### config.mk
export PLATFORM = asap7
export DESIGN_NAME = midi_encoder
export DESIGN_NICKNAME = d
export VERILOG_FILES = /design/src/rtl/midi_pkg.sv /design/src/rtl/uart_tx_8n1.sv /design/src/rtl/midi_encoder.sv
export SDC_FILE = /design/constraint.sdc
export NUM_CORES = 1
export LEC_CHECK = 0
export BUFFER_PORTS_ARGS = -buffer_cell BUFx2_ASAP7_75t_R
export CAP_MARGIN = 30
export CORE_MARGIN = 1.2
export CORE_UTILIZATION = 60
export CORNER = BC
export DETAILED_ROUTE_END_ITERATION = 12
export PLACE_DENSITY = 0.82
export RECOVER_POWER = 100
export REMOVE_ABC_BUFFERS = 1
export SYNTH_ARGS = -nofsm -noshare
export SYNTH_HDL_FRONTEND = slang
export SYNTH_HIERARCHICAL = 1
export SYNTH_MINIMUM_KEEP_SIZE = 0
export SYNTH_SLANG_ARGS = --single-unit
### constraint.sdc
# times in ps, capacitances in fF
create_clock -name clk -period 400 [get_ports clk]
set_input_delay 80 -clock clk [delete_from_list [all_inputs] [get_ports clk]]
set_output_delay 80 -clock clk [all_outputs]
set_load 0.5 [all_outputs]
### src/rtl/midi_pkg.sv
// midi_pkg: shared MIDI status constants, message-length decode and UART FSM states
package midi_pkg;
  localparam int MIDI_CLKS_PER_BIT = 1600;
  localparam logic [3:0] NOTE_OFF = 4'h8;
  localparam logic [3:0] NOTE_ON  = 4'h9;
  localparam logic [3:0] POLY_AT  = 4'hA;
  localparam logic [3:0] CC       = 4'hB;
  localparam logic [3:0] PROG     = 4'hC;
  localparam logic [3:0] CHAN_AT  = 4'hD;
  localparam logic [3:0] PITCH    = 4'hE;
  localparam logic [3:0] SYS      = 4'hF;
  typedef enum logic [1:0] {IDLE, START, DATA, STOP} tx_state_t;
  function automatic logic [1:0] midi_msg_len(input logic [7:0] status);
    return !status[7] ? 2'd0 :
           status[7:4] == SYS ? 2'd1 :
           (status[7:4] == PROG || status[7:4] == CHAN_AT) ? 2'd2 : 2'd3;
  endfunction
endpackage

### src/rtl/uart_tx_8n1.sv
// uart_tx_8n1: 8N1 byte serializer; a new byte may be loaded on the last stop-bit clock for gapless output
module uart_tx_8n1 import midi_pkg::*; #(
  parameter int CLKS_PER_BIT = MIDI_CLKS_PER_BIT
) (
  input  logic       clk,
  input  logic       reset,
  input  logic       start,
  input  logic [7:0] tx_byte,
  output logic       tx,
  output logic       done,
  output logic       ready,
  output logic       busy
);
  localparam int CW = $clog2(CLKS_PER_BIT);
  localparam logic [CW-1:0] LAST = CW'(CLKS_PER_BIT - 1);
  localparam logic [CW-1:0] PRE  = CW'(CLKS_PER_BIT - 2);
  tx_state_t state;
  logic [CW-1:0] cnt;
  logic [2:0] bitn;
  logic [7:0] sh;
  logic bit_end;
  assign bit_end = cnt == LAST;
  assign ready = state == IDLE || (state == STOP && bit_end);
  assign busy = state != IDLE;
  always_ff @(posedge clk or posedge reset) begin
    if (reset) begin
      state <= IDLE;
      cnt <= '0;
      bitn <= '0;
      sh <= '0;
      tx <= 1'b1;
      done <= 1'b0;
    end else begin
      done <= state == STOP && cnt == PRE;
      if (start && ready) begin
        state <= START;
        cnt <= '0;
        sh <= tx_byte;
        tx <= 1'b0;
      end else if (state != IDLE) begin
        cnt <= bit_end ? '0 : cnt + 1'b1;
        if (bit_end && state == START) begin
          state <= DATA;
          bitn <= '0;
          tx <= sh[0];
        end else if (bit_end && state == DATA) begin
          sh <= sh >> 1;
          bitn <= bitn + 1'b1;
          tx <= bitn == 3'd7 ? 1'b1 : sh[1];
          if (bitn == 3'd7) state <= STOP;
        end else if (bit_end) begin
          state <= IDLE;
        end
      end
    end
  end
endmodule

### src/rtl/midi_encoder.sv
// midi_encoder: sequences 1-3 byte MIDI messages with running status onto a 31250-baud 8N1 line
module midi_encoder import midi_pkg::*; #(
  parameter int CLKS_PER_BIT   = MIDI_CLKS_PER_BIT,
  parameter bit RUNNING_STATUS = 1'b1
) (
  input  logic       clk,
  input  logic       reset,
  input  logic       msg_valid,
  output logic       msg_ready,
  input  logic [7:0] msg_status,
  input  logic [7:0] msg_data1,
  input  logic [7:0] msg_data2,
  output logic       midi_tx,
  output logic       busy,
  output logic       byte_done,
  output logic       err_drop
);
  logic [7:0] p1, p2, rs, d1, d2, tx_byte;
  logic [1:0] rem, len;
  logic rs_valid, accept, skip, start, uart_ready;
  assign d1 = msg_data1 & 8'h7F;
  assign d2 = msg_data2 & 8'h7F;
  assign len = midi_msg_len(msg_status);
  assign msg_ready = uart_ready && rem == 2'd0;
  assign accept = msg_valid && msg_ready;
  // rs only ever holds channel statuses, so a match implies a channel message
  assign skip = RUNNING_STATUS && rs_valid && rs == msg_status;
  assign start = accept ? len != 2'd0 : rem != 2'd0;
  assign tx_byte = accept ? (skip ? d1 : msg_status) : p1;
  always_ff @(posedge clk or posedge reset) begin
    if (reset) begin
      p1 <= '0;
      p2 <= '0;
      rem <= '0;
      rs <= '0;
      rs_valid <= 1'b0;
      err_drop <= 1'b0;
    end else begin
      err_drop <= accept && len == 2'd0;
      if (accept && len != 2'd0) begin
        p1 <= skip ? d2 : d1;
        p2 <= d2;
        rem <= len - 2'd1 - {1'b0, skip};
        if (msg_status < 8'hF0) begin
          rs <= msg_status;
          rs_valid <= 1'b1;
        end else if (msg_status < 8'hF8) begin
          rs_valid <= 1'b0;
        end
      end else if (uart_ready && rem != 2'd0) begin
        p1 <= p2;
        rem <= rem - 2'd1;
      end
    end
  end
  uart_tx_8n1 #(.CLKS_PER_BIT(CLKS_PER_BIT)) u_tx (
    .clk(clk),
    .reset(reset),
    .start(start),
    .tx_byte(tx_byte),
    .tx(midi_tx),
    .done(byte_done),
    .ready(uart_ready),
    .busy(busy)
  );
endmodule

==> results.cfg, run 1 <==
[die]
dieWidth_um = 11.4
start_util = 0.631
ioPinCount = 32
core_area_um2 = 77.4
fp.dieH_um = 11.4
dieArea_um2 = 131
placementRows = 32

[logic_synthesis]
yosysSeqAreaShare = 0.403
synth_top_area_cell = DFFASRHQNx1
async_flop_share = 1.00
ys_warn_count = 33
yosysMostFrequentCell = DFFASRHQNx1
yosys-top-cells-count = 52 x DFFASRHQNx1, 39 x INVx1, 27 x AND3x1
synth.avg_cell_area_um2 = 0.147
netlist.area_leader.share = 0.403
synth.distinct_cells = 44
ys_seq_elements = 52
netlist_instances = 333
synth_area_leaders = DFFASRHQNx1 40%, OA21x2 5.0%, AND3x1 4.8%, NAND2x1 4.5%, INVx1 3.5%
synth_area_um2 = 48.9
ys.flop_type = DFFASRHQNx1

[global_routing]
overflow = 0
grt_pass1_wl_mm = 1.41
grt_max_degree = 27
grt_pass1_vias = 3023
track_usage = 0.0802

[setup_path]
arrival_ps = 412
max_stage_delay_ps = 62
crit_path_end = u_tx/cnt[3]
cp_max_fo = 16
timing.rr.end = u_tx/cnt[3]
crit_path_start = u_tx/cnt[9]
critPathLaunchType = flop
cp-end-kind = flop
crit_chain = OR3x1, INVx3, AND4x1, AO21x1, AND4x2, AO21x1, AND2x2, AND5x1, NOR2x2, OA211x2
cpMaxStageDelayCell = DFFASRHQNx1
reg2reg_slack_ps = 31
worstPathRequired_ps = 443
crit_path_frequent_cell = AO21x1
worstReg2RegStart = u_tx/cnt[9]
worstRegToRegCells = 10
crit_type = reg -> reg

[routing]
wl_m3_um = 442
drc = 0
postRouteAntennaNets = 0
first_pass_iters = 4
wirelength_um = 851
avgViaCountPerCell = 6.92
wl_m2_um = 316
via_count = 3254
drt_iter0_markers = 132
wl_per_cell_um = 1.81
wl_m4_um = 69
top_layer_used = M5

[finish]
multi_input_area_um2 = 25.2
drive_gt1_frac = 0.310
nNetsFinal = 433
postLayoutCellArea_um2 = 53.7
regArea_um2 = 19.7
fillers = 444
utilization = 0.694
syn2layout_area_growth_pct = 9.90
diodes = 0

[place]
placed_area_um2 = 53.6
place.gp.congestion = 0.544
hpwl_um = 617
portBuffers = 29

[timing]
slew_violations = 0
hold_viol = 0
period_share = 0.923
setup_viol = 0
rsz0062_at_grt = no
fin_crit_ps = 369
skew_ps = 7.53
worst_pin_slew_ps = 164
setup_tns_ps = 0
relSlewSlack = 0.488
max_freq_ghz = 2.71

[cts]
cts_tree = done
cts_resized = 0
cts_buffer_depth = 2
cts_buffers = 5
cts_root_buf = BUFx2
clk_pin_slew_ps = 39
cts_hold_buf = 0
ctsHtreeMaxLevel = 2
cts_setup_buffers = 0
clock-sinks = 52
clk_latency_ps = 46

[outcome]
status = complete, no violations

[worst_hold_path]
holdCritPathClass = in -> reg
whs_path_depth = 2

[pwr]
total_power_mw = 0.236
leakagePower_nw = 30.4
p_per_area_mw_per_mm2 = 4390
worst_ir_drop_vdd_mv = 1.73

[flow_run]
cap_violations = 0
## cell usage in the layout (no fill, tap or decap), drive strengths merged, types with 2 or more instances in the layout
| cell type | count |
|---|---|
| XOR2 | 9 |
| AOI221 | 4 |
| AO21 | 18 |
| NOR3 | 2 |
| NOR2 | 9 |
| AO31 | 7 |
| OR2 | 4 |
| NAND2 | 27 |
| OR4 | 7 |
| TIEHI | 52 |
| AOI22 | 4 |
| AND3 | 28 |
| INV | 43 |
| OAI21 | 11 |
| DFFASRHQN | 52 |
| AO32 | 8 |
| XNOR2 | 11 |
| OR3 | 21 |
| AND4 | 3 |
| OR5 | 3 |
| BUF | 36 |
| OA211 | 4 |
| OA21 | 24 |
| AND2 | 11 |
| AND5 | 4 |
| AOI21 | 2 |
## routing by layer
| metal | global-route usage | vias to the layer above |
|---|---|---|
| M3 | 0.167 | 177 |
| M1 | - | 1246 |
| M5 | 0.0198 | 0 |
| M4 | 0.0194 | 24 |
| M7 | 0 | - |
| M6 | 0 | 0 |
| M2 | 0.183 | 1807 |
## kinds of logic (layout without fill, tap and decap cells)
group / Yosys count / after routing / share of synthesized area
AOI/OAI and AO/OA: 84 / 84 / 0.212
and+or+nand+nor: 119 / 119 / 0.245
DFF: 52 / 52 / 0.403
xor gates and xnor gates: 20 / 20 / 0.0662
buffers and inverters: 56 / 79 / 0.0719
other: 2 / 52 / 0.00179
## power breakdown
group          leakage, nW  switching [mW]  total [mW]  internal (mW)
combinational         24.3          0.0170      0.0268        0.00972
clock                0.315          0.0627      0.0829         0.0202
sequential            5.73               0       0.126          0.126
## worst max-delay path: cells and delay by family, from the launching register on
kind	cells	cell delay (ps)
AO/OA/AOI/OAI	3	85
AND/OR/NAND/NOR	6	206
buffers and inverters	1	10
flip-flops	1	62
## through the flow
stage	hold slack, ps	instances	setup slack [ps]
detailed placement	47.2	463	54.6
floorplan	45.2	368	35.4
global placement	46.8	463	58.0
finish	45.5	470	30.9
global route	44.5	470	22.6
CTS	46.8	470	53.0
## cell type report
type | count | share of cell area
tie | 52 | 0.0423
sequential | 52 | 0.367
clock buffer | 5 | 0.00679
timing repair buffer | 31 | 0.0421
tap | 64 | 0.0347
multi-input combinational | 223 | 0.470
inverter | 41 | 0.0347
clock inverter | 2 | 0.00271
## worst min-delay path by stage
stage | startpoint | endpoint | slack (ps)
global route | msg_data2[2] | p2[2] | 44
global placement | rs[5] | rs[5] | 47
detailed placement | rs[4] | rs[4] | 47
floorplan | rs[4] | rs[4] | 45
finish | msg_data2[2] | p2[2] | 46
CTS | rs[5] | rs[5] | 47
## flip-flops by register name (all words and copies together), names as in the netlist
name / cells
rs: 8
p2: 7
u_tx/state: 2
p1: 7
rs_valid: 1
u_tx/done: 1
rem: 2
u_tx/tx: 1
err_drop: 1
u_tx/cnt: 11
u_tx/sh: 8
u_tx/bitn: 3
(Power assumes the default switching activity.)
==> inputs of run 2 (changes only) <==
--- a/config.mk
+++ b/config.mk
@@ -16,6 +16,4 @@
 export REMOVE_ABC_BUFFERS = 1
 export SYNTH_ARGS = -nofsm -noshare
 export SYNTH_HDL_FRONTEND = slang
-export SYNTH_HIERARCHICAL = 1
-export SYNTH_MINIMUM_KEEP_SIZE = 0
 export SYNTH_SLANG_ARGS = --single-unit
==> run 2 against run 1 <==
Total power is 20% higher; wire length is 3.6% higher; clock skew is 2.3 ps lower; largest cell class unchanged; clock power is 22% higher; core utilization is 0.13 points lower; via count is 6.4% higher; largest power group unchanged; sequential power is 16% higher; count of clock-buffer cells in the layout is 2 higher; sequential share of layout area is 0.29 points higher.
==> results.cfg, run 2 <==
[setup_path]
arrival_ps = 273
cp-end-kind = output pin
crit_chain = AND2x2, INVx1, OR2x2, OA21x2, INVx5, BUFx2
max_stage_delay_ps = 73
critPathLaunchType = flop
worstPathRequired_ps = 320
crit_type = reg -> out
cpMaxStageDelayCell = DFFASRHQNx1
cp_max_fo = 16

[timing]
setup_tns_ps = 0
relSlewSlack = 0.597
hold_viol = 0
rsz0062_at_grt = no
period_share = 0.883
fin_crit_ps = 353
worst_pin_slew_ps = 129
slew_violations = 0
max_freq_ghz = 2.83
setup_viol = 0
skew_ps = 5.28

[logic_synthesis]
ys_seq_elements = 52
synth_top_area_cell = DFFASRHQNx1
ys_warn_count = 1
synth_area_leaders = DFFASRHQNx1 41%, AO21x1 5.1%, AND4x1 4.5%, OA21x2 3.8%, XNOR2x2 3.3%
synth.avg_cell_area_um2 = 0.145
synth.distinct_cells = 39
ys.flop_type = DFFASRHQNx1
async_flop_share = 1.00
netlist_instances = 331
synth_area_um2 = 48.2
yosysSeqAreaShare = 0.409
netlist.area_leader.share = 0.409
yosysMostFrequentCell = DFFASRHQNx1
yosys-top-cells-count = 52 x DFFASRHQNx1, 34 x INVx1, 28 x AO21x1

[finish]
top_regs = u_tx.cnt x11, rs x8, u_tx.sh x8
fillers = 412
syn2layout_area_growth_pct = 10.7
most-common-layout-cells = 52 x DFFASRHQNx1, 52 x TIEHIx1, 37 x BUFx2
diodes = 0
largest-register = u_tx.cnt
drive_gt1_frac = 0.256
nNetsFinal = 428
instances_no_fill = 466
largest_register_ffs = 11

[cts]
cts_setup_buffers = 0
cts_resized = 0
cts_tree = done
clk_latency_ps = 44
ctsHtreeMaxLevel = 2
cts_buffer_depth = 2
clock-sinks = 52
cts_root_buf = BUFx2
clk_pin_slew_ps = 33
cts_buffers = 5
cts_hold_buf = 0

[routing]
wirelength_um = 882
wl_per_cell_um = 1.89
drc = 0
drt_iter0_markers = 103
postRouteAntennaNets = 0
first_pass_iters = 4
avgViaCountPerCell = 7.43
via_count = 3461
wl_m4_um = 99
wl_m2_um = 304
wl_m3_um = 451

[place]
hpwl_um = 660
place.gp.congestion = 0.540
portBuffers = 29
dp.cells = 458

[pwr]
swShare = 0.304
leakagePower_nw = 29.6
power_switching_mw = 0.0860
p_clk_frac = 0.356
seqPwrFrac = 0.515
p_per_area_mw_per_mm2 = 5320
internal-power_mw = 0.197
combPwrFrac = 0.129
worst_ir_drop_vdd_mv = 1.72

[global_routing]
grt_pass1_wl_mm = 1.47
track_usage = 0.0874
overflow = 0
grt_pass1_vias = 3244
grt_max_degree = 39

[die]
fp.dieH_um = 11.4
ioPinCount = 32
dieWidth_um = 11.4
placementRows = 32
dieArea_um2 = 129
start_util = 0.626
core_area_um2 = 77.0

[outcome]
status = complete, no violations

[flow_run]
cap_violations = 0

[worst_hold_path]
holdCritPathClass = reg -> reg
==> run 2: cell count changes after synthesis, sizes merged, moves of 6 or more <==
cell   change
AND4      +18
AND3      -15
AO21      +10
NAND2      -8
OR3        -7
AO32       -6
AOI21      +6
OA21       -6
OAI22      +6
==> run 2: area by class of cell <==
type,count,area [um^2],area share
timing repair buffer,32,2.35,0.0440
tap,64,1.87,0.0350
sequential,52,19.7,0.370
tie,52,2.27,0.0427
inverter,36,1.63,0.0306
clock buffer,7,0.671,0.0126
multi-input combinational,222,24.7,0.464
clock inverter,1,0.0729,0.00137
==> run 2: worst paths after layout <==
| check | from | to | slack, ps | depth (start not counted) |
|---|---|---|---|---|
| min | rs_valid | rs_valid | 41 | 1 |
| max in group asynchronous | reset | u_tx.tx | 221 | 3 |
| min in group asynchronous | reset | rs[1] | 52 | 2 |
| max reg2reg | u_tx.state[0] | p1[5] | 92 | 7 |
| max | u_tx.state[0] | msg_ready | 47 | 6 |
| min reg2reg | rs_valid | rs_valid | 41 | 1 |
==> run 2: power by group through the flow <==
stage	clock network [mW]	logic (mW)	registers [mW]
after CTS	0.101	0.0367	0.146
after detailed placement	0	0.0367	0.150
after global placement	0	0.0365	0.150
after floorplan	0	0.0247	0.151
final	0.101	0.0367	0.146
after global routing	0.107	0.0386	0.146
==> run 2: worst max-delay path, delay by kind of cell (launching register included) <==
family                 cells  cell delay, ps
AOI/OAI and AO/OA          1              30
and+or+nand+nor            2              59
buffers and inverters      3              61
DFF                        1              73
==> run 2: cells by family after synthesis <==
group,Yosys count,synth area share
compound gates,104,0.258
simple gates,102,0.203
buf+inv,56,0.0754
flops,52,0.409
xor+xnor,16,0.0533
other cells,1,0.000908
==> run 2: routing by layer <==
layer	global-route usage	share of wire
M3	0.181	0.51
M4	0.0235	0.11
M5	0.0194	0.028
M6	0	0
M7	0	0
M2	0.201	0.34
==> run 2: per-stage QoR <==
step | hold WS, ps | setup WS [ps] | power [mW] | area (um^2) | utilization
floorplan | 39.4 | 119 | 0.176 | 48.4 | -
global placement | 40.4 | 107 | 0.187 | 52.7 | 0.685
detailed placement | 41.6 | 105 | 0.187 | 52.7 | 0.685
CTS | 41.5 | 59.6 | 0.284 | 53.5 | 0.694
global route | 42.8 | 36.2 | 0.292 | 53.3 | 0.692
finish | 41.5 | 46.7 | 0.283 | 53.3 | 0.692
==> inputs of run 3 (changes only) <==
--- a/config.mk
+++ b/config.mk
@@ -5,6 +5,7 @@
 export SDC_FILE = /design/constraint.sdc
 export NUM_CORES = 1
 export LEC_CHECK = 0
+export ABC_AREA = 1
 export BUFFER_PORTS_ARGS = -buffer_cell BUFx2_ASAP7_75t_R
 export CAP_MARGIN = 30
 export CORE_MARGIN = 1.2
==> run 3 against run 2 <==
Cell count grew 7.3%; combinational power grew 5%; sequential power is essentially flat; wire length shrank 9.4%; worst setup slack gained 4.7 ps; critical endpoint is now u_tx.cnt[3]; sequential cell count is the same; critical path type is now reg -> reg; largest cell class unchanged.
==> results.cfg, run 3 <==
[routing]
via_count = 3146
drc = 0
avgViaCountPerCell = 6.29
drt_iter0_markers = 88
wirelength_um = 799
postRouteAntennaNets = 0
wl_per_cell_um = 1.60
first_pass_iters = 2

[logic_synthesis]
synth_area_leaders = DFFASRHQNx1 41%, NAND2x1 9.7%, AO21x1 7.4%, NOR2x1 7.2%, OAI21x1 5.0%
netlist.area_leader.share = 0.406
synth_area_um2 = 48.5
ys_seq_elements = 52
ys_warn_count = 1
netlist_instances = 354
synth.distinct_cells = 30
ys.flop_type = DFFASRHQNx1
synth.avg_cell_area_um2 = 0.137
yosysSeqAreaShare = 0.406
synth_top_area_cell = DFFASRHQNx1
async_flop_share = 1.00
yosys-top-cells-count = 54 x NAND2x1, 52 x DFFASRHQNx1, 45 x INVx1
yosysMostFrequentCell = NAND2x1

[finish]
largest_register_ffs = 11
postLayoutCellArea_um2 = 54.6
most-common-layout-cells = 55 x NAND2x1, 52 x DFFASRHQNx1, 52 x TIEHIx1
final_common_cell = NAND2x1
nNetsFinal = 463
drive_gt1_frac = 0.190
diodes = 0
top_regs = u_tx.cnt x11, rs x8, u_tx.sh x8
largest-register = u_tx.cnt
instances_no_fill = 500
syn2layout_area_growth_pct = 12.6

[worst_hold_path]
whs_path_depth = 1
min_to = rs[7]
holdCritPathClass = reg -> reg
min_from = rs[7]

[setup_path]
cpMaxStageDelayCell = DFFASRHQNx1
critPathLaunchType = flop
cp.depth = 10
path_delay_family = simple AND/OR/NAND/NOR gates
crit_type = reg -> reg
cp-end-kind = flop
worstRegToRegCells = 10
timing.rr.end = u_tx.cnt[3]
cp.buffers_inverters = 1
reg2reg_slack_ps = 51
cp_max_fo = 11
crit_chain = NOR2x1, NAND2x2, NOR3x1, AOI21x1, NOR2x1, NAND2x1, OAI21x1, BUFx3, AO21x1, AOI21x1
arrival_ps = 380
max_stage_delay_ps = 58
crit_path_start = u_tx.cnt[9]
worstReg2RegStart = u_tx.cnt[9]
worstPathRequired_ps = 431

[pwr]
swShare = 0.298
internal-power_mw = 0.198
combPwrFrac = 0.136
worst_ir_drop_vdd_mv = 2.17
power_switching_mw = 0.0840
p_per_area_mw_per_mm2 = 5160
p_clk_frac = 0.342
total_power_mw = 0.282
seqPwrFrac = 0.522
leakagePower_nw = 30.2

[timing]
holdWs_ps = 39.8
period_share = 0.872
hold_viol = 0
slew_violations = 0
max_freq_ghz = 2.87
setup_viol = 0
skew_ps = 5.24
relSlewSlack = 0.575
worst_pin_slew_ps = 136
rsz0062_at_grt = no
setup_tns_ps = 0
fin_crit_ps = 349

[die]
dieWidth_um = 11.4
fp.dieH_um = 11.4
start_util = 0.630
core_area_um2 = 77.0
dieArea_um2 = 130
placementRows = 32
ioPinCount = 32

[flow_run]
cap_violations = 0

[outcome]
status = complete, no violations

[global_routing]
track_usage = 0.0810
grt_pass1_vias = 3071
grt_pass1_wl_mm = 1.37
gr-usage-m2 = 0.172
overflow = 0
grt_max_degree = 23
m3_usage = 0.177
busiest_layer = M3
grtUsagem4 = 0.0254

[cts]
cts_tree = done
ctsHtreeMaxLevel = 2
cts_hold_buf = 0
cts_buffers = 5
cts_resized = 0
clk_latency_ps = 42
cts_buffer_depth = 2
clk_pin_slew_ps = 32
cts_setup_buffers = 0
clock-sinks = 52
cts_root_buf = BUFx2

[place]
dp.cells = 493
place.gp.congestion = 0.549
portBuffers = 29
hpwl_um = 627
placed_area_um2 = 54.2
==> run 3: cells by family after synthesis <==
group / after synthesis / share of synthesized area
and+or+nand+nor: 133 / 0.267
AOI/OAI and AO/OA: 95 / 0.207
buffers and inverters: 55 / 0.0595
DFF: 52 / 0.406
xor gates and xnor gates: 18 / 0.0595
other: 1 / 0.000901
==> run 3: worst max-delay path by stage <==
stage | endpoint
floorplan | u_tx.state[0]
global placement | u_tx.cnt[3]
detailed placement | u_tx.cnt[3]
CTS | u_tx.cnt[3]
global route | u_tx.cnt[3]
finish | u_tx.cnt[3]
==> run 3: worst register-to-register path, stage delays in order (launching register included) <==
cell         delay, ps
DFFASRHQNx1         58
NOR2x1              18
NAND2x2             14
NOR3x1              24
AOI21x1             27
NOR2x1              28
NAND2x1             55
OAI21x1             43
BUFx3               37
AO21x1              23
AOI21x1             10
==> run 3: per-stage QoR <==
step           setup slack, ps   util
6_report                  51.3  0.710
5_1_grt                   41.5  0.710
4_1_cts                   93.9  0.713
3_5_place_dp              97.6  0.705
3_3_place_gp               101  0.705
2_1_floorplan              103      -
==> run 3: power groups by stage <==
| stage | Clock (mW) | Combinational [mW] | Sequential, mW |
|---|---|---|---|
| after global placement | 0 | 0.0381 | 0.152 |
| after CTS | 0.0983 | 0.0385 | 0.147 |
| after global routing | 0.102 | 0.0403 | 0.147 |
| final | 0.0965 | 0.0384 | 0.147 |
| after floorplan | 0 | 0.0267 | 0.152 |
| after detailed placement | 0 | 0.0384 | 0.152 |
==> run 3: layout make-up <==
type                       count  area (um^2)
multi-input combinational    246         25.6
fill                         410         22.4
sequential                    52         19.7
timing repair buffer          33         2.43
tie                           52         2.27
inverter                      46         2.03
tap                           64         1.87
clock buffer                   7        0.671
==> run 3: routing by layer <==
layer | routed length, um | vias up
M4 | 69 | 19
M1 | - | 1248
M2 | 289 | 1727
M7 | 0 | -
M3 | 419 | 152
M5 | 20 | 0
M6 | 0 | 0
